### src/rtl/cache_status_pkg.sv
// Shared types for the cache status memory: sweep FSM states and per-way status record.
// Dirty field present only when CACHE_DIRTY_BIT_EN is defined.
package cache_status_pkg;

  typedef enum logic [1:0] {
    IDLE  = 2'd0,
    SWEEP = 2'd1,
    DONE  = 2'd2
  } status_fsm_t;

  typedef struct packed {
    logic valid;
`ifdef CACHE_DIRTY_BIT_EN
    logic dirty;
`endif
  } status_t;

endpackage

### src/rtl/status_sweep_controller.sv
// Sweep engine: walks every set once after reset or an accepted flush, driving a clear
// port into the status array. Owns busy_o and the flush_done_o pulse.
module status_sweep_controller
  import cache_status_pkg::*;
#(
  parameter int ADDR_WIDTH = 8
) (
  input  logic                  clk_i,
  input  logic                  rst_i,
  input  logic                  flush_i,
  output logic                  busy_o,
  output logic                  flush_done_o,
  output logic                  clr_en_o,
  output logic [ADDR_WIDTH-1:0] clr_addr_o
);

  localparam logic [ADDR_WIDTH-1:0] LAST_SET = '1;

  status_fsm_t           state_q;
  logic [ADDR_WIDTH-1:0] cnt_q;
  logic                  busy_q;
  logic                  done_q;

  always_ff @(posedge clk_i or posedge rst_i) begin
    if (rst_i) begin
      state_q <= SWEEP;
      cnt_q   <= '0;
      busy_q  <= 1'b1;
      done_q  <= 1'b0;
    end else begin
      case (state_q)
        // DONE behaves like IDLE for requests; it only adds the one-cycle pulse
        IDLE, DONE: begin
          done_q <= 1'b0;
          if (flush_i) begin
            state_q <= SWEEP;
            cnt_q   <= '0;
            busy_q  <= 1'b1;
          end else begin
            state_q <= IDLE;
          end
        end
        SWEEP: begin
          cnt_q <= cnt_q + 1'b1;
          if (cnt_q == LAST_SET) begin
            state_q <= DONE;
            busy_q  <= 1'b0;
            done_q  <= 1'b1;
          end
        end
        default: begin
          state_q <= IDLE;
          busy_q  <= 1'b0;
          done_q  <= 1'b0;
        end
      endcase
    end
  end

  assign busy_o       = busy_q;
  assign flush_done_o = done_q;
  assign clr_en_o     = (state_q == SWEEP);
  assign clr_addr_o   = cnt_q;

endmodule

### src/rtl/cache_status_memory.sv
// Per-set, per-way status array (valid, plus dirty with CACHE_DIRTY_BIT_EN) with one write
// port, two registered read ports and a sweep engine that clears all sets after reset/flush.
module cache_status_memory
  import cache_status_pkg::*;
#(
  parameter int ADDR_WIDTH = 8,
  parameter int WAYS       = 2
) (
  input  logic                  clk_i,
  input  logic                  rst_i,
  input  logic                  write_i,
  input  logic [ADDR_WIDTH-1:0] write_address_i,
  input  logic [WAYS-1:0]       write_way_i,
  input  logic                  valid_i,
`ifdef CACHE_DIRTY_BIT_EN
  input  logic                  dirty_i,
  output logic [WAYS-1:0]       dirty_0_o,
  output logic [WAYS-1:0]       dirty_1_o,
`endif
  input  logic [1:0]            read_i,
  input  logic [ADDR_WIDTH-1:0] read_address_0_i,
  input  logic [ADDR_WIDTH-1:0] read_address_1_i,
  output logic [WAYS-1:0]       valid_0_o,
  output logic [WAYS-1:0]       valid_1_o,
  input  logic                  flush_i,
  output logic                  busy_o,
  output logic                  flush_done_o
);

  localparam int DEPTH = 2 ** ADDR_WIDTH;

  status_t               mem_q [DEPTH][WAYS];
  logic                  clr_en;
  logic [ADDR_WIDTH-1:0] clr_addr;
  logic                  busy;
  logic                  wr_en;
  logic [1:0]            rd_en;
  status_t               wr_data;

  status_sweep_controller #(.ADDR_WIDTH(ADDR_WIDTH)) u_sweep (
    .clk_i        (clk_i),
    .rst_i        (rst_i),
    .flush_i      (flush_i),
    .busy_o       (busy),
    .flush_done_o (flush_done_o),
    .clr_en_o     (clr_en),
    .clr_addr_o   (clr_addr)
  );

  assign busy_o = busy;
  // A flush accepted in the same cycle wins over the write
  assign wr_en  = write_i & ~busy & ~flush_i;
  assign rd_en  = read_i & {2{~busy}};

  always_comb begin
    wr_data       = '0;
    wr_data.valid = valid_i;
`ifdef CACHE_DIRTY_BIT_EN
    wr_data.dirty = dirty_i;
`endif
  end

  // No reset on the array: the sweep is its initialisation
  always_ff @(posedge clk_i) begin
    for (int w = 0; w < WAYS; w++) begin
      if (clr_en)
        mem_q[clr_addr][w] <= '0;
      else if (wr_en && write_way_i[w])
        mem_q[write_address_i][w] <= wr_data;
    end
  end

  logic [WAYS-1:0] valid_0_q, valid_1_q;
`ifdef CACHE_DIRTY_BIT_EN
  logic [WAYS-1:0] dirty_0_q, dirty_1_q;
`endif

  always_ff @(posedge clk_i or posedge rst_i) begin
    if (rst_i) begin
      valid_0_q <= '0;
      valid_1_q <= '0;
`ifdef CACHE_DIRTY_BIT_EN
      dirty_0_q <= '0;
      dirty_1_q <= '0;
`endif
    end else begin
      for (int w = 0; w < WAYS; w++) begin
        if (rd_en[0]) begin
          valid_0_q[w] <= mem_q[read_address_0_i][w].valid;
`ifdef CACHE_DIRTY_BIT_EN
          dirty_0_q[w] <= mem_q[read_address_0_i][w].dirty;
`endif
        end
        if (rd_en[1]) begin
          valid_1_q[w] <= mem_q[read_address_1_i][w].valid;
`ifdef CACHE_DIRTY_BIT_EN
          dirty_1_q[w] <= mem_q[read_address_1_i][w].dirty;
`endif
        end
      end
    end
  end

  assign valid_0_o = valid_0_q;
  assign valid_1_o = valid_1_q;
`ifdef CACHE_DIRTY_BIT_EN
  assign dirty_0_o = dirty_0_q;
  assign dirty_1_o = dirty_1_q;
`endif

endmodule

### config.mk
export PLATFORM = asap7
export DESIGN_NAME = cache_status_memory
export DESIGN_NICKNAME = d
export VERILOG_FILES = /design/src/rtl/cache_status_pkg.sv /design/src/rtl/status_sweep_controller.sv /design/src/rtl/cache_status_memory.sv
export SDC_FILE = /design/constraint.sdc
export NUM_CORES = 1
export LEC_CHECK = 0
export ABC_AREA = 1
export BUFFER_PORTS_ARGS = -buffer_cell BUFx2_ASAP7_75t_R
export CORE_ASPECT_RATIO = 1.4
export CORE_MARGIN = 1.5
export CORE_UTILIZATION = 65
export CORNER = BC
export DETAILED_ROUTE_END_ITERATION = 16
export PLACE_DENSITY = 0.89
export SLEW_MARGIN = 40
export SYNTH_ARGS = -nofsm -noshare
export SYNTH_HDL_FRONTEND = slang
export SYNTH_HIERARCHICAL = 1
export SYNTH_MINIMUM_KEEP_SIZE = 0
export SYNTH_SLANG_ARGS = --single-unit
export TNS_END_PERCENT = 1
### constraint.sdc
# times in ps, capacitances in fF
create_clock -name clk_i -period 635 [get_ports clk_i]
set_clock_uncertainty 5 [all_clocks]
set_input_delay 63.5 -clock clk_i [delete_from_list [all_inputs] [get_ports clk_i]]
set_output_delay 63.5 -clock clk_i [all_outputs]
set_load 5 [all_outputs]
# After elaboration in Yosys (flattened, before gate mapping)
# Memory sizes are Yosys's and may differ from the RTL's. A register that Yosys moved wholly into a read port is not among the register bits.
# Index checks and enable logic that the tools add are counted.
[op_classes]
reduce_logical = 8
add_sub_neg = 1
n_bitwise = 5
n_mux = 21
magnitude_cmp = 0
multipliers = 0
eq_ne = 5
n_shift = 0
n_div = 0
[ops]
columns = ["op", "n"]
rows = [
  ["2-to-1 mux 8 bit", 2],
  ["one-hot mux 8 bit (2 select lines)", 1],
  ["2-to-1 mux 1 bit", 13],
  ["adder 8 x 1 -> 8 bit, second input constant", 1],
  ["== test 8 bit, second input constant", 1],
  ["2-to-1 mux 2 bit", 3],
  ["one-hot mux 2 bit (2 select lines)", 1],
  ["AND reduction 2 bit", 2],
  ["OR reduction 2 bit", 2],
  ["bitwise AND 1 bit", 2],
  ["bitwise AND 2 bit", 1],
  ["== test 2 x 1 -> 1 bit, second input constant", 1],
  ["== test 2 bit, second input constant", 1],
  ["logical AND 1 bit", 2],
  ["logical NOT 2 bit", 1],
  ["inequality test 2 x 1 -> 1 bit, second input constant", 1],
  ["inequality test 2 bit, second input constant", 1],
  ["NOT 1 bit", 2],
  ["one-hot mux 1 bit (2 select lines)", 1],
  ["nonzero test 2 bit", 1],
]
[word_totals]
latch_bits = 0
rom_bits = 0
ram_bits = 512
in_bits = 33
elab_cells = 45
output_inout_bits = 6
regBits = 12
n_memories = 1
[memory_table]
columns = ["name", "depth", "width", "read_ports", "rd_ports_with_merged_regs", "wr", "line_no", "rtl"]
rows = [
  ["mem_q", 256, 2, 2, 2, 1, "cache_status_memory.sv:32", "status_t mem_q [DEPTH][WAYS];"],
]

# Longest topological paths before layout
# Gate-level depths: netlist (run 1).
[logic_depth]
word_depth = 9
mapped_depth = 16
depth_no_buf = 16

# Modules after synthesis
# The synthesis (run 1) kept the hierarchy.
[modules_own_cells]
columns = ["module", "area_each_um2", "n_inst", "cells_per_inst", "seq_area_each_um2"]
rows = [
  ["cache_status_memory", 571.973, 1, 4937, 150.816],
  ["status_sweep_controller", 9.958, 1, 73, 4.170],
]

# Least setup slack after synthesis (run 1)
# Ideal clock, no wire load.
[synth_path]
path_kind = "register to register"
start = "register u_sweep.busy_q, in the netlist u_sweep/busy_o"
end = "memory mem_q[101][1] in the netlist's numbering"
n_path_buf = 2
arrival_time_ps = 302.9
setup_time_ps = 15.1
required_time_ps = 614.9
path_slack_ps = 312.1
period_less_slack_ps = 322.9
stages_incl_launch_ff = 15
path_cell_list = "DFFASRHQNx1 > INVx1 > NOR2x1 > NAND2x1 > INVx2 > OAI21x1 > NOR2x2 > BUFx6f > OAI21x1 > AND2x2 > NAND2x2 > BUFx6f > NOR2x1 > AO21x1 > OA21x2"
[synth_between]
elab_chain_cells = 9
word_cells_on_any_way = 15
cone_classes = "mux: 9; bitwise: 3; reduce/logical: 3"
[synth_rtl]
columns = ["element", "line_no", "rtl"]
rows = [
  ["start: declaration", "status_sweep_controller.sv:21", "logic busy_q;"],
  ["start signal: assignment", "status_sweep_controller.sv:28", "busy_q <= 1'b1;"],
  ["start signal: assignment", "status_sweep_controller.sv:38", "busy_q <= 1'b1;"],
  ["start signal: assignment", "status_sweep_controller.sv:47", "busy_q <= 1'b0;"],
  ["NOT 1 bit *", "cache_status_memory.sv:52", "assign wr_en = write_i & ~busy & ~flush_i;"],
  ["bitwise AND 1 bit * (2 in a row)", "cache_status_memory.sv:52", ""],
  ["logical AND 1 bit", "cache_status_memory.sv:68", "else if (wr_en && write_way_i[w])"],
  ["2-to-1 mux 1 bit", "cache_status_memory.sv:68", ""],
  ["2-to-1 mux 1 bit", "cache_status_memory.sv:66", "if (clr_en)"],
  ["2-to-1 mux 1 bit (implied by the code)", "cache_status_memory.sv:69", "mem_q[write_address_i][w] <= wr_data;"],
  ["OR reduction 2 bit (no line)", "--", ""],
  ["2-to-1 mux 2 bit (no line) or 2-to-1 mux 8 bit (tied branches)", "--", ""],
  ["end: declaration", "cache_status_memory.sv:32", ""],
]
# Every way passes the cells marked *; elsewhere a longest branch is shown, timed or not.

# Worst setup path in the final report (run 1)
[layout_path]
start = "register u_sweep.busy_q, in the netlist u_sweep/busy_o"
end = "memory mem_q[192][1] in the netlist's numbering"
# Same word-level chain as after synthesis.

==> flow_summary.toml, run 1 <==
[finish]
syn_to_final_growth_pct = 0.0900
antennaDiodeCount = 0
drive_gt1_share_pct = 25.8
finalNetCount = 4781

[cts]
postCtsSetupRepairBufs = 0
cts_buffer_depth = 3
clk_pin_slew_worst_paths_ps = 17
clockRootBuffer = "BUFx8"
h-tree-depth = 1
cts_tree = "done"
insertion_delay_ps = 80
cts_sinks = 527
cts_resized = 0
cts-hold-fix-buffers = 2
cts_made_buffers = 26

[pwr]
vdd.ir_drop.worst_mv = 2.33
p_per_area_nw_per_um2 = 4430
leakage_nw = 377

[die]
placementRows = 130
io_pins = 39
dieArea_um2 = 1090
die_h_um = 38.4
core_um2 = 887
die_w_um = 28.3
initial_core_util_pct = 65.6

[yosys]
seq_area_frac_synth_pct = 26.6
synthFlopType = "DFFHQNx1"
synth.ff_latch_count = 527
synth-async-reset-ratio_pct = 2.85
avgSynthCellArea_um2 = 0.116
yosys_warnings = 33
syn_area_um2 = 582
ys_types = 34
netlist_instances = 5010

[timing]
tightest_slew_ps = 220
hold_viol_final = 0
min_period_ps = 436
rsz0062_at_grt = "no"
whs_ps = 7.02
max_freq_ghz = 2.30
max-slew-margin-rel_pct = 31.3
maxSlewViolCount = 0
setup_ws_ps = 199
period_share_pct = 68.6
finalSetupTns_ps = 0
final-setup-viol-count = 0

[worst_setup_path]
cp_slowest_stage_delay_ps = 74
critPathArrivalTime_ps = 504
cp_max_fo = 24
crit_top_cell = "NOR2x1"
r2r_end = "mem_q[192][1]"
r2r_slack_ps = 199
end_kind = "register"
path_cells = "INVx1 > NOR2x1 > NAND2x1 > INVx2 > OAI21x1 > NOR2x2 > NAND2x1 > OAI21x1 > NAND2x2 > NOR2x1 > INVx2 > NOR2x1 > AND2x2 > AO21x1"
startpoint_type = "register"
rr_startpoint = "u_sweep/busy_o"
cp_data_required_time_ps = 703
worstSetupPathType = "reg2reg"
worst_path_max_delay_cell = "INVx2"
reg2reg_depth = 14

[route]
drtIter0Drc = 854
antenna_left = 0
vias = 42500
drt-wirelength-per-cell_um = 2.66
first_pass_iters = 6
drc = 0
routed_wl_um = 13500
viasPerCell = 8.34

[global_route]
grt_max_degree = 99
gr-total-overflow = 0
grt_pass1_vias = 38300
grt_first_pass_wirelength_um = 20500
grt_usage_pct = 14.6

[status]
status = "finished, final reports clean"

[job]
max-cap-violations = 0

[placement]
pre_cts_ws_ps = 189
port_buffers = 38
dp_hpwl_um = 8550
gp_congestion = 0.629

[worst_hold_path]
hold_class = "in2async"
[layout by cell type (no fill, tap or decap), types with 25 or more instances in the layout]
master	synthesis	layout
DFFHQNx1	512	512
NOR2x2	148	148
BUFx2	369	41
AOI21x1	778	778
OA21x2	303	303
INVx1	336	327
NOR2x1	439	439
NAND2x2	35	35
BUFx6f	18	39
AO21x1	807	805
BUFx16f	0	34
AND2x2	522	521
NAND2x1	244	244
OAI21x1	362	362
BUFx3	10	32
AND3x1	25	25
[kinds of logic (layout without fill, tap and decap cells)]
kind of cell,count (synthesis),after routing,synth area share (%)
xor+xnor,1,1,0.0276
flops,527,527,26.6
other cells,2,15,0.0150
compound gates,2283,2283,41.1
buf+inv,771,514,8.85
simple gates,1426,1426,23.4
[how the worst max path moves through the flow]
stage                     to      startpoint  depth (start not counted)
2_1_floorplan  mem_q[101][1]  u_sweep/busy_o                         14
3_3_place_gp   mem_q[192][0]         flush_i                         14
3_5_place_dp   mem_q[192][1]         flush_i                         14
4_1_cts        mem_q[192][1]  u_sweep/busy_o                         14
5_1_grt        mem_q[192][0]  u_sweep/busy_o                         14
6_report       mem_q[192][1]  u_sweep/busy_o                         14
[state kept, by name, indices dropped and copies added, names as in the netlist]
| signal | count |
|---|---|
| mem_q | 512 |
| u_sweep/busy_o | 1 |
| u_sweep/clr_addr_o | 8 |
| u_sweep/flush_done_o | 1 |
| u_sweep/state_q | 1 |
| valid_0_o | 2 |
| valid_1_o | 2 |
[layout make-up]
cell class / instances / area [um2]
Tap cell: 326 / 9.51
Sequential cell: 527 / 155
Tie cell: 15 / 0.656
Clock buffer: 40 / 10.7
Fill cell: 4324 / 305
Clock inverter: 6 / 0.685
Inverter: 347 / 15.6
Timing Repair Buffer: 121 / 14.8
Multi-Input combinational cell: 3710 / 375
[power by group]
group	leakage [nW]	internal, W	switching (W)
combinational	297	0.000161	0.000244
clock	10.9	0.000481	0.000461
sequential	69.3	0.00124	0.000000733
[routing by layer]
layer  track usage, %  routed length (um)  vias to the layer above  share of wire (%)
M4               2.50                1800                      295                 13
M1                  -                   -                    16100                  -
M5               3.79                 531                       14                3.9
M2               31.5                4100                    23000                 30
M6                  0                   2                       10              0.015
M3               32.3                7070                     3131                 52
M7              0.315                  34                        -               0.25
[synth_stat cells, types with 2 or more instances]
cell type | count | area, um2
BUFx5 | 4 | 0.467
NOR2x2 | 148 | 21.6
NOR3x1 | 6 | 0.962
AOI211x1 | 4 | 0.700
NOR2x1 | 439 | 38.4
OA21x2 | 303 | 30.9
BUFx4 | 5 | 0.510
BUFx3 | 10 | 0.875
AO21x1 | 807 | 70.6
AND2x2 | 522 | 45.7
OR2x2 | 4 | 0.350
TIEHIx1 | 2 | 0.0875
INVx3 | 2 | 0.146
NAND2x1 | 244 | 21.3
INVx1 | 336 | 14.7
DFFASRHQNx1 | 15 | 5.69
INVx4 | 2 | 0.175
NAND2x2 | 35 | 5.10
AND2x4 | 2 | 0.292
INVx2 | 7 | 0.408
DFFHQNx1 | 512 | 149
AND3x1 | 25 | 2.19
AO21x2 | 11 | 1.12
BUFx6f | 18 | 2.62
OAI21x1 | 362 | 42.2
AOI21x1 | 778 | 90.7
BUFx2 | 369 | 26.9
OA22x2 | 15 | 2.19
BUFx12f | 18 | 4.72
[critical path, delay by kind of cell, from the launching register on]
kind | cells | cell delay, ps
compound gates | 3 | 48
buf+inv | 3 | 97
flops | 1 | 43
simple gates | 8 | 212
[stage by stage]
step | area [um2] | util [%] | std cells | power (W)
finish | 582 | 65.7 | 5092 | 0.00258
global route | 582 | 65.7 | 5092 | 0.00262
CTS | 580 | 65.4 | 5084 | 0.00257
detailed placement | 568 | 64.1 | 5036 | 0.00168
global placement | 567 | 64.0 | 5033 | 0.00168
floorplan | 583 | - | 5023 | 0.00162
Power figures use the tool's default switching activity.
==> run 2, diff against run 1 <==
Settings changed: CORE_UTILIZATION 65 to 64, PLACE_DENSITY 0.89 to 0.88.
Clock period 635 ps to 440 ps, I/O delays scaled along.
==> flow_summary.toml, run 2 (same netlist as run 1, synthesis figures left out) <==
[status]
status = "finished, final reports clean"

[placement]
port_buffers = 38
pre_cts_ws_ps = 67.2
dpl_cell_area_um2 = 575
dp_hpwl_um = 9410
dp_cells = 5119
gp_congestion = 0.619

[cts]
insertion_delay_ps = 81
cts_made_buffers = 27
clk_pin_slew_worst_paths_ps = 16
h-tree-depth = 1
cts_sinks = 527
cts_resized = 0
postCtsSetupRepairBufs = 0
cts-hold-fix-buffers = 22
cts_tree = "done"
clockRootBuffer = "BUFx8"
cts_buffer_depth = 3

[pwr]
p_per_area_nw_per_um2 = 6470
power_switching_w = 0.00104
combPwrFrac_pct = 15.3
p_int_w = 0.00278
leakage_nw = 385
total_power_w = 0.00382
vdd.ir_drop.worst_mv = 3.56
power_frac_seq_pct = 46.7
clkPwrFrac_pct = 38.0
sw_frac_of_total_pct = 27.3

[worst_setup_path]
reg2reg_depth = 13
r2r_slack_ps = 61
critPathArrivalTime_ps = 446
worstSetupPathType = "reg2reg"
startpoint_type = "register"
rr_startpoint = "u_sweep/busy_o"
critical_path.startpoint = "u_sweep/busy_o"
cp_max_fo = 17
critPathCapture = "mem_q[136][0]"
cp_data_required_time_ps = 508
r2r_end = "mem_q[136][0]"
end_kind = "register"

[die]
placementRows = 131
initial_core_util_pct = 64.7
die_h_um = 38.7
die_w_um = 28.5
core_um2 = 900
io_pins = 39
dieArea_um2 = 1100

[job]
max-cap-violations = 0

[global_route]
m2_usage_pct = 32.0
grt.m4_usage_pct = 2.39
gr-total-overflow = 0
grt_pass1_vias = 39400
grt_usage_pct = 15.2
top_usage_layer = "M3"
grt_max_degree = 136
grt_first_pass_wirelength_um = 21400
grt_use_m3_pct = 34.4

[timing]
period_share_pct = 86.1
finalSetupTns_ps = 0
min_period_ps = 379
maxSlewViolCount = 0
hold_viol_final = 0
rsz0062_at_grt = "no"
max_freq_ghz = 2.64
setup_ws_ps = 61.3
max-slew-margin-rel_pct = 32.2
final-setup-viol-count = 0
tightest_slew_ps = 217

[route]
drtIter0Drc = 951
antenna_left = 0
vias = 43300
drc = 0
first_pass_iters = 5
viasPerCell = 8.33
routed_wl_um = 14100
drt-wirelength-per-cell_um = 2.71

[finish]
fin_area_um2 = 590
regMostFlops = "mem_q"
syn_to_final_growth_pct = 1.44
final_cell_mix = "AO21x1, AOI21x1, AND2x2"
drive_gt1_share_pct = 27.3
final_common_cell = "AO21x1"
largest_reg_flops = 512
finalNetCount = 4878
antennaDiodeCount = 0
fin_cells = 5193

[worst_hold_path]
hold_class = "in2async"
run 2: cell types whose count changed in the layout (fill, tap and decap cells not counted), sizes merged:
cell / delta
BUF: +98
INV: +1
run 2: worst min path at each step:
stage,start,end,slack (ps)
3_5_place_dp,mem_q[112][1],mem_q[112][1],33
6_report,rst_i,valid_0_o[1],3
2_1_floorplan,mem_q[112][1],mem_q[112][1],30
3_3_place_gp,mem_q[112][1],mem_q[112][1],32
4_1_cts,rst_i,valid_1_o[1],0.2
5_1_grt,rst_i,valid_0_o[1],0.2
run 2: critical path, stage by stage, from the launching register on:
cell	delay (ps)
DFFASRHQNx1	45
INVx1	16
NOR2x1	12
NAND2x1	10
INVx2	8
OAI21x1	8
NOR2x2	31
NAND2x1	21
OAI21x1	25
AND2x2	36
NAND2x2	61
NOR2x1	35
AND2x2	25
AO21x1	15
run 2: cell type report:
type | instances | area (um2)
clock buffer | 42 | 11.8
clock inverter | 7 | 0.875
fill | 4721 | 309
inverter | 347 | 15.6
multi-input combinational | 3710 | 375
sequential | 527 | 155
tap | 328 | 9.56
tie | 15 | 0.656
timing repair buffer | 217 | 21.4
run 2: power by group through the flow:
stage	Clock [W]	Sequential [W]	Combinational, W
final	0.00145	0.00179	0.000585
after global routing	0.00149	0.00178	0.000599
after CTS	0.00144	0.00179	0.000571
after detailed placement	0	0.00185	0.000567
after global placement	0	0.00185	0.000563
after floorplan	0	0.00185	0.000487
run 2: per-layer routing:
layer  vias up  wire length, um
M7           -                9
M6           7                3
M5          12              577
M4         319             1900
M3        3230             7500
M2       23400             4090
M1       16300                -
run 2: per-stage QoR:
| step | hold WS (ps) | utilization (%) |
|---|---|---|
| 2_1_floorplan | 30.1 | - |
| 3_3_place_gp | 32.3 | 64.0 |
| 3_5_place_dp | 33.0 | 64.0 |
| 4_1_cts | 0.215 | 65.5 |
| 5_1_grt | 0.245 | 65.6 |
| 6_report | 2.97 | 65.6 |
